==> src/rtl/uart_pkg.sv <==
// rtl/uart_pkg.sv - shared UART baud encodings, rx state codes and divisor helper
package uart_pkg;

    // Baud-select encodings, identical on the TX side
    localparam logic [1:0] BAUD_2400  = 2'b00;
    localparam logic [1:0] BAUD_4800  = 2'b01;
    localparam logic [1:0] BAUD_9600  = 2'b10;
    localparam logic [1:0] BAUD_19200 = 2'b11;

    // Width of the oversample divisor counter
    localparam int DIV_W = 12;

    // Receiver FSM state codes
    typedef logic [2:0] rx_state_t;
    localparam rx_state_t RX_IDLE   = 3'd0;
    localparam rx_state_t RX_START  = 3'd1;
    localparam rx_state_t RX_DATA   = 3'd2;
    localparam rx_state_t RX_PARITY = 3'd3;
    localparam rx_state_t RX_STOP   = 3'd4;
    localparam rx_state_t RX_BRK    = 3'd5;

    // Baud rate in bits per second for a select code
    function automatic int baud_rate(input logic [1:0] sel);
        case (sel)
            BAUD_2400:  return 2400;
            BAUD_4800:  return 4800;
            BAUD_9600:  return 9600;
            default:    return 19200;
        endcase
    endfunction

    // Clocks per oversample tick, rounded to nearest
    function automatic logic [DIV_W-1:0] baud_div(input int clk_freq,
                                                  input int oversample,
                                                  input logic [1:0] sel);
        int den;
        den = oversample * baud_rate(sel);
        return DIV_W'((clk_freq + den / 2) / den);
    endfunction

endpackage

==> src/rtl/uart_rx_tick_gen.sv <==
// rtl/uart_rx_tick_gen.sv - oversample tick generator with synchronous clear
module uart_rx_tick_gen
    import uart_pkg::*;
(
    input  logic             clk,
    input  logic             reset,
    input  logic             clear,
    input  logic [DIV_W-1:0] div,
    output logic             tick
);

    logic [DIV_W-1:0] cnt;
    logic             at_top;

    assign at_top = (cnt == (div - DIV_W'(1)));

    // A clear suppresses the tick so the new bit period starts cleanly
    assign tick = at_top & ~clear;

    // Divisor counter: wraps to 0 after reaching div-1, restarts on clear
    always_ff @(posedge clk or posedge reset) begin
        if (reset) begin
            cnt <= '0;
        end else if (clear || at_top) begin
            cnt <= '0;
        end else begin
            cnt <= cnt + DIV_W'(1);
        end
    end

endmodule

==> src/rtl/uart_rx.sv <==
// rtl/uart_rx.sv - 16x oversampled UART receiver with parity, frame and overrun flags
module uart_rx
    import uart_pkg::*;
#(
    parameter int CLK_FREQ   = 25_000_000,
    parameter int DATA_BITS  = 8,
    parameter int OVERSAMPLE = 16
) (
    input  logic                 clk,
    input  logic                 reset,
    input  logic [1:0]           baud_sel,
    input  logic                 parity_en,
    input  logic                 parity_odd,
    input  logic                 rx,
    output logic [DATA_BITS-1:0] rx_data,
    output logic                 rx_valid,
    input  logic                 rx_ready,
    output logic                 frame_err,
    output logic                 parity_err,
    output logic                 overrun,
    output logic                 busy
);

    localparam int              OS_W     = $clog2(OVERSAMPLE);
    localparam logic [OS_W-1:0] OS_MID   = OS_W'(OVERSAMPLE / 2 - 1);
    localparam logic [OS_W-1:0] OS_LAST  = OS_W'(OVERSAMPLE - 1);
    localparam logic [3:0]      LAST_BIT = 4'(DATA_BITS - 1);

    localparam logic [DIV_W-1:0] DIV_2400  = baud_div(CLK_FREQ, OVERSAMPLE, BAUD_2400);
    localparam logic [DIV_W-1:0] DIV_4800  = baud_div(CLK_FREQ, OVERSAMPLE, BAUD_4800);
    localparam logic [DIV_W-1:0] DIV_9600  = baud_div(CLK_FREQ, OVERSAMPLE, BAUD_9600);
    localparam logic [DIV_W-1:0] DIV_19200 = baud_div(CLK_FREQ, OVERSAMPLE, BAUD_19200);

    logic                 rx_meta;
    logic                 rx_s;
    rx_state_t            state;
    logic [OS_W-1:0]      os_cnt;
    logic [3:0]           bit_cnt;
    logic [DATA_BITS-1:0] shreg;
    logic [1:0]           baud_lat;
    logic [DIV_W-1:0]     div;
    logic                 tick;
    logic                 start_det;
    logic                 os_wrap;
    logic                 perr;
    logic                 ferr;
    logic                 deliver;
    logic                 accept;

    // Two-flop synchroniser; idles high so reset does not look like a start bit
    always_ff @(posedge clk or posedge reset) begin
        if (reset) begin
            rx_meta <= 1'b1;
            rx_s    <= 1'b1;
        end else begin
            rx_meta <= rx;
            rx_s    <= rx_meta;
        end
    end

    // Divisor for the baud rate latched at the start of the current frame
    always_comb begin
        div = DIV_19200;
        case (baud_lat)
            BAUD_2400: div = DIV_2400;
            BAUD_4800: div = DIV_4800;
            BAUD_9600: div = DIV_9600;
            default:   div = DIV_19200;
        endcase
    end

    assign start_det = (state == RX_IDLE) && !rx_s;
    assign os_wrap   = tick && (os_cnt == OS_LAST);
    assign busy      = (state != RX_IDLE);
    assign accept    = rx_valid & rx_ready;

    uart_rx_tick_gen u_tick_gen (
        .clk   (clk),
        .reset (reset),
        .clear (start_det),
        .div   (div),
        .tick  (tick)
    );

    // Frame FSM: start validation, data shift, parity, stop and break handling
    always_ff @(posedge clk or posedge reset) begin
        if (reset) begin
            state    <= RX_IDLE;
            os_cnt   <= '0;
            bit_cnt  <= '0;
            shreg    <= '0;
            baud_lat <= BAUD_2400;
            perr     <= 1'b0;
            ferr     <= 1'b0;
            deliver  <= 1'b0;
        end else begin
            deliver <= 1'b0;
            case (state)
                RX_IDLE: begin
                    if (!rx_s) begin
                        os_cnt   <= '0;
                        bit_cnt  <= '0;
                        perr     <= 1'b0;
                        baud_lat <= baud_sel;
                        state    <= RX_START;
                    end
                end
                RX_START: begin
                    if (tick) begin
                        if (os_cnt == OS_MID) begin
                            os_cnt <= '0;
                            state  <= rx_s ? RX_IDLE : RX_DATA;
                        end else begin
                            os_cnt <= os_cnt + OS_W'(1);
                        end
                    end
                end
                RX_DATA: begin
                    if (os_wrap) begin
                        os_cnt  <= '0;
                        shreg   <= {rx_s, shreg[DATA_BITS-1:1]};
                        bit_cnt <= bit_cnt + 4'd1;
                        if (bit_cnt == LAST_BIT) begin
                            state <= parity_en ? RX_PARITY : RX_STOP;
                        end
                    end else if (tick) begin
                        os_cnt <= os_cnt + OS_W'(1);
                    end
                end
                RX_PARITY: begin
                    if (os_wrap) begin
                        os_cnt <= '0;
                        perr   <= rx_s ^ (^shreg) ^ parity_odd;
                        state  <= RX_STOP;
                    end else if (tick) begin
                        os_cnt <= os_cnt + OS_W'(1);
                    end
                end
                RX_STOP: begin
                    if (os_wrap) begin
                        os_cnt  <= '0;
                        ferr    <= !rx_s;
                        deliver <= 1'b1;
                        state   <= rx_s ? RX_IDLE : RX_BRK;
                    end else if (tick) begin
                        os_cnt <= os_cnt + OS_W'(1);
                    end
                end
                RX_BRK: begin
                    if (rx_s) begin
                        state <= RX_IDLE;
                    end
                end
                default: begin
                    state <= RX_IDLE;
                end
            endcase
        end
    end

    // Output register: load on deliver if the slot is free, otherwise flag overrun
    always_ff @(posedge clk or posedge reset) begin
        if (reset) begin
            rx_data    <= '0;
            rx_valid   <= 1'b0;
            frame_err  <= 1'b0;
            parity_err <= 1'b0;
            overrun    <= 1'b0;
        end else begin
            if (deliver && (!rx_valid || rx_ready)) begin
                rx_data    <= shreg;
                frame_err  <= ferr;
                parity_err <= perr;
                rx_valid   <= 1'b1;
            end else if (accept) begin
                rx_valid <= 1'b0;
            end

            if (deliver && rx_valid && !rx_ready) begin
                overrun <= 1'b1;
            end else if (accept) begin
                overrun <= 1'b0;
            end
        end
    end

endmodule
==> config.mk <==
export PLATFORM = ihp-sg13g2
export DESIGN_NAME = uart_rx
export DESIGN_NICKNAME = d
export VERILOG_FILES = /design/src/rtl/uart_pkg.sv /design/src/rtl/uart_rx_tick_gen.sv /design/src/rtl/uart_rx.sv
export SDC_FILE = /design/constraint.sdc
export NUM_CORES = 1
export LEC_CHECK = 0
export BUFFER_PORTS_ARGS = -buffer_cell sg13g2_buf_2
export CAP_MARGIN = 15
export CELL_PAD_IN_SITES_DETAIL_PLACEMENT = 1
export CELL_PAD_IN_SITES_GLOBAL_PLACEMENT = 1
export CORE_ASPECT_RATIO = 0.8
export CORE_UTILIZATION = 52
export CTS_CLUSTER_SIZE = 8
export DETAILED_ROUTE_END_ITERATION = 6
export PLACE_DENSITY_LB_ADDON = 0.12
export SLEW_MARGIN = 20
export SYNTH_ARGS = -nofsm -noshare
export SYNTH_HDL_FRONTEND = slang
export SYNTH_SLANG_ARGS = --single-unit
==> constraint.sdc <==
create_clock -name clk -period 2.55 [get_ports clk]
set_clock_uncertainty 0.05 [all_clocks]
set_input_delay 0.1275 -clock clk [delete_from_list [all_inputs] [get_ports clk]]
set_output_delay 0.1275 -clock clk [all_outputs]
set_load 0.05 [all_outputs]
==> metrics.txt <==
Avg Vias per Cell 6.30; CP max FO 8; die area 16800 sq um; postcts setup bufs 0; Worst-Skew Late Latency 230 ps; commonest cells in the netlist dfrbpq_1 (50), nor2_1 (26), mux2_1 (20); DR pass1 iterations 4; fin area 5050 sq um; count leader, synth dfrbpq_1; synth warn 1; Max-Cap Viols 0; Worst-path clk slew 50 ps; Hold WC Path Type input pin to register; Tapcells 0; sequential share of power 0.752; Synth Cell Area 4640 sq um; port bufs 20; Tot GR Track Use 0.0678; Fin. Hold Viols 0; initial antenna violation count 0; final period utilization 0.660; H-tree levels 3; drt drc 0; clock share of power 0.226; Finished Layout Cells 303; Longest Clk Path Bufs 2; Area Overhead vs Synth 8.67%; Main synth FF type dfrbpq_1; Remaining Overflow, GRT 0; Fmax 594 MHz; clk root buf buf_4; pwr/cell area 275 nW/um^2; vias in the first global route 2118; fill count 525; CP peak stage delay 460 ps; syn nets 266; max-fanout violation count 0; ranking of synthesized cells by area dfrbpq_1 (53%), mux2_1 (7.8%), xnor2_1 (4.4%); layout cell share with drive strength beyond 1 0.116; n_diodes 0; HPWL Detailed 5.72 mm; NetSw 0.195 mW; final hold slack 48.8 ps; Setup crit end kind register; Top cell by count, worst path o21ai_1; min Tclk post-route 1680 ps; placed inst area 4840 sq um; Final Max Slew Viols 0; nets 307; Site Rows 21; top cell type's share of synthesized area 0.527; WP data required 2580 ps; Syn Inst Count 258; Pint 1.19 mW; Die Span Y 120 um; dpl cells 285; Synth Register Bits 50; number of buffers created by CTS 9; CP Class register to register; final core utilization 0.605; CTS tree built; total negative slack 0 ps; startpoint class of the critical path register; Syn Area/Cell 18.0 sq um; Least-Margin Pin Slew 479 ps; largest area contributor in the netlist dfrbpq_1; Avg WL per Cell 25.4 um; gp weighted congestion 0.453; Ports 21; CTS sink cnt 50; routed wire length 7.70 mm; number of library cell types mapped by synthesis 32; Crit path arrival time 1720 ps; status finished, final reports clean; RSZ-0062 raised after global routing false; DR iter-0 viols 100; Slew headroom 0.809; initial core utilization 0.557; post-route ant nets 0; Gate power share 0.022; sequential area share after synthesis 0.527; largest net degree at the start of global routing 9; Die Width 141 um; vias 1909; first-pass GRT wire length 12.8 mm; Setup Viol. Count Final 0; Placeable Area 8340 sq um; worst path cell trace a21o_1 -> a221oi_1 -> o21ai_1 -> nor4_2 -> a22oi_1 -> o21ai_1; VDD IR-drop max 2630 uV; Critical-path top delay cell nor4_2; leakage power figure 203 nW; Sw Ratio 0.141
==> final timing paths <==
path / startpoint / endpoint / depth (start not counted) / slack, ps
min in group asynchronous: reset / parity_err / 2 / 200
max in group asynchronous: reset / u_tick_gen.cnt[1] / 4 / 1740
max reg2reg: baud_lat[0] / bit_cnt[1] / 6 / 870
min: baud_sel[0] / baud_lat[0] / 2 / 50
max: baud_lat[0] / bit_cnt[1] / 6 / 870
min reg2reg: rx_meta / rx_s / 0 / 150
==> critical path, delay by kind of cell, from the launching register on <==
kind,cells,cell delay (ps)
AO/OA/AOI/OAI,5,780
flip-flops,1,250
AND/OR/NAND/NOR,1,460
==> state kept, by name, summed over array words and instances, names as in the netlist, 2 cells and up <==
name,cells
baud_lat,2
bit_cnt,4
os_cnt,4
rx_data,8
shreg,8
state,3
u_tick_gen.cnt,12
==> cells in the final DEF, fill, tap and decap left out, types with 2 or more instances in the layout <==
| master | Yosys | final |
|---|---|---|
| a22oi_1 | 7 | 7 |
| and3_1 | 2 | 2 |
| nand4_1 | 2 | 2 |
| nor3_2 | 2 | 2 |
| inv_1 | 14 | 20 |
| nor4_1 | 4 | 4 |
| xnor2_1 | 14 | 14 |
| nand2b_1 | 9 | 9 |
| and2_1 | 5 | 5 |
| buf_2 | 2 | 20 |
| nand2_1 | 15 | 15 |
| mux2_1 | 20 | 20 |
| buf_4 | 0 | 9 |
| nand3_1 | 11 | 11 |
| nor3_1 | 7 | 7 |
| a21oi_1 | 15 | 15 |
| buf_1 | 5 | 15 |
| dlygate4sd3_1 | 0 | 3 |
| dfrbpq_1 | 50 | 50 |
| a221oi_1 | 2 | 2 |
| o21ai_1 | 14 | 14 |
| xor2_1 | 6 | 6 |
| nor2_1 | 26 | 26 |
| or3_1 | 4 | 4 |
| or2_1 | 8 | 8 |
| nor2b_2 | 2 | 2 |
| and4_1 | 2 | 2 |
| nor2b_1 | 4 | 4 |
==> power by group through the flow <==
stage | Combinational, mW | Sequential, mW | Clock [mW]
detailed placement | 0.0277 | 1.06 | 0
global placement | 0.0272 | 1.06 | 0
CTS | 0.0306 | 1.04 | 0.324
floorplan | 0.0165 | 1.06 | 0
global route | 0.0337 | 1.04 | 0.356
finish | 0.0302 | 1.04 | 0.313
==> layer usage <==
metal | global-route usage | routed length (um) | vias to the layer above
Metal5 | 0 | 4 | -
Metal2 | 0.154 | 3800 | 877
Metal3 | 0.120 | 3800 | 21
Metal4 | 0.000842 | 94 | 2
Metal1 | - | - | 1009
==> layout make-up <==
class | count | area [sq um] | area share
Sequential cell | 50 | 2450 | 0.485
Multi-Input combinational cell | 186 | 2020 | 0.400
Timing Repair Buffer | 38 | 339 | 0.0672
Clock buffer | 9 | 131 | 0.0259
Inverter | 14 | 76.2 | 0.0151
Clock inverter | 6 | 32.7 | 0.00647
==> through the flow <==
step / power (mW) / worst slack (ps)
2_1_floorplan: 1.07 / 1170
3_5_place_dp: 1.08 / 931
4_1_cts: 1.40 / 867
6_report: 1.39 / 866
3_3_place_gp: 1.08 / 942
5_1_grt: 1.43 / 706
==> cells by family (layout without fill, tap and decap cells) <==
| logic type | Yosys count | after routing | share of synthesized area |
|---|---|---|---|
| buffers and inverters | 22 | 67 | 0.0379 |
| multiplexers | 20 | 20 | 0.0781 |
| flip-flops | 50 | 50 | 0.527 |
| AO/OA/AOI/OAI | 39 | 39 | 0.0820 |
| XOR/XNOR | 20 | 20 | 0.0625 |
| AND/OR/NAND/NOR | 107 | 107 | 0.212 |
==> repair_timing <==
item                      4_1_cts  5_1_grt
hold buffers                    3        0
resized for setup               0        0
hold endpoints to repair        3        0
Note: power is estimated with default switching activity, not from simulation.
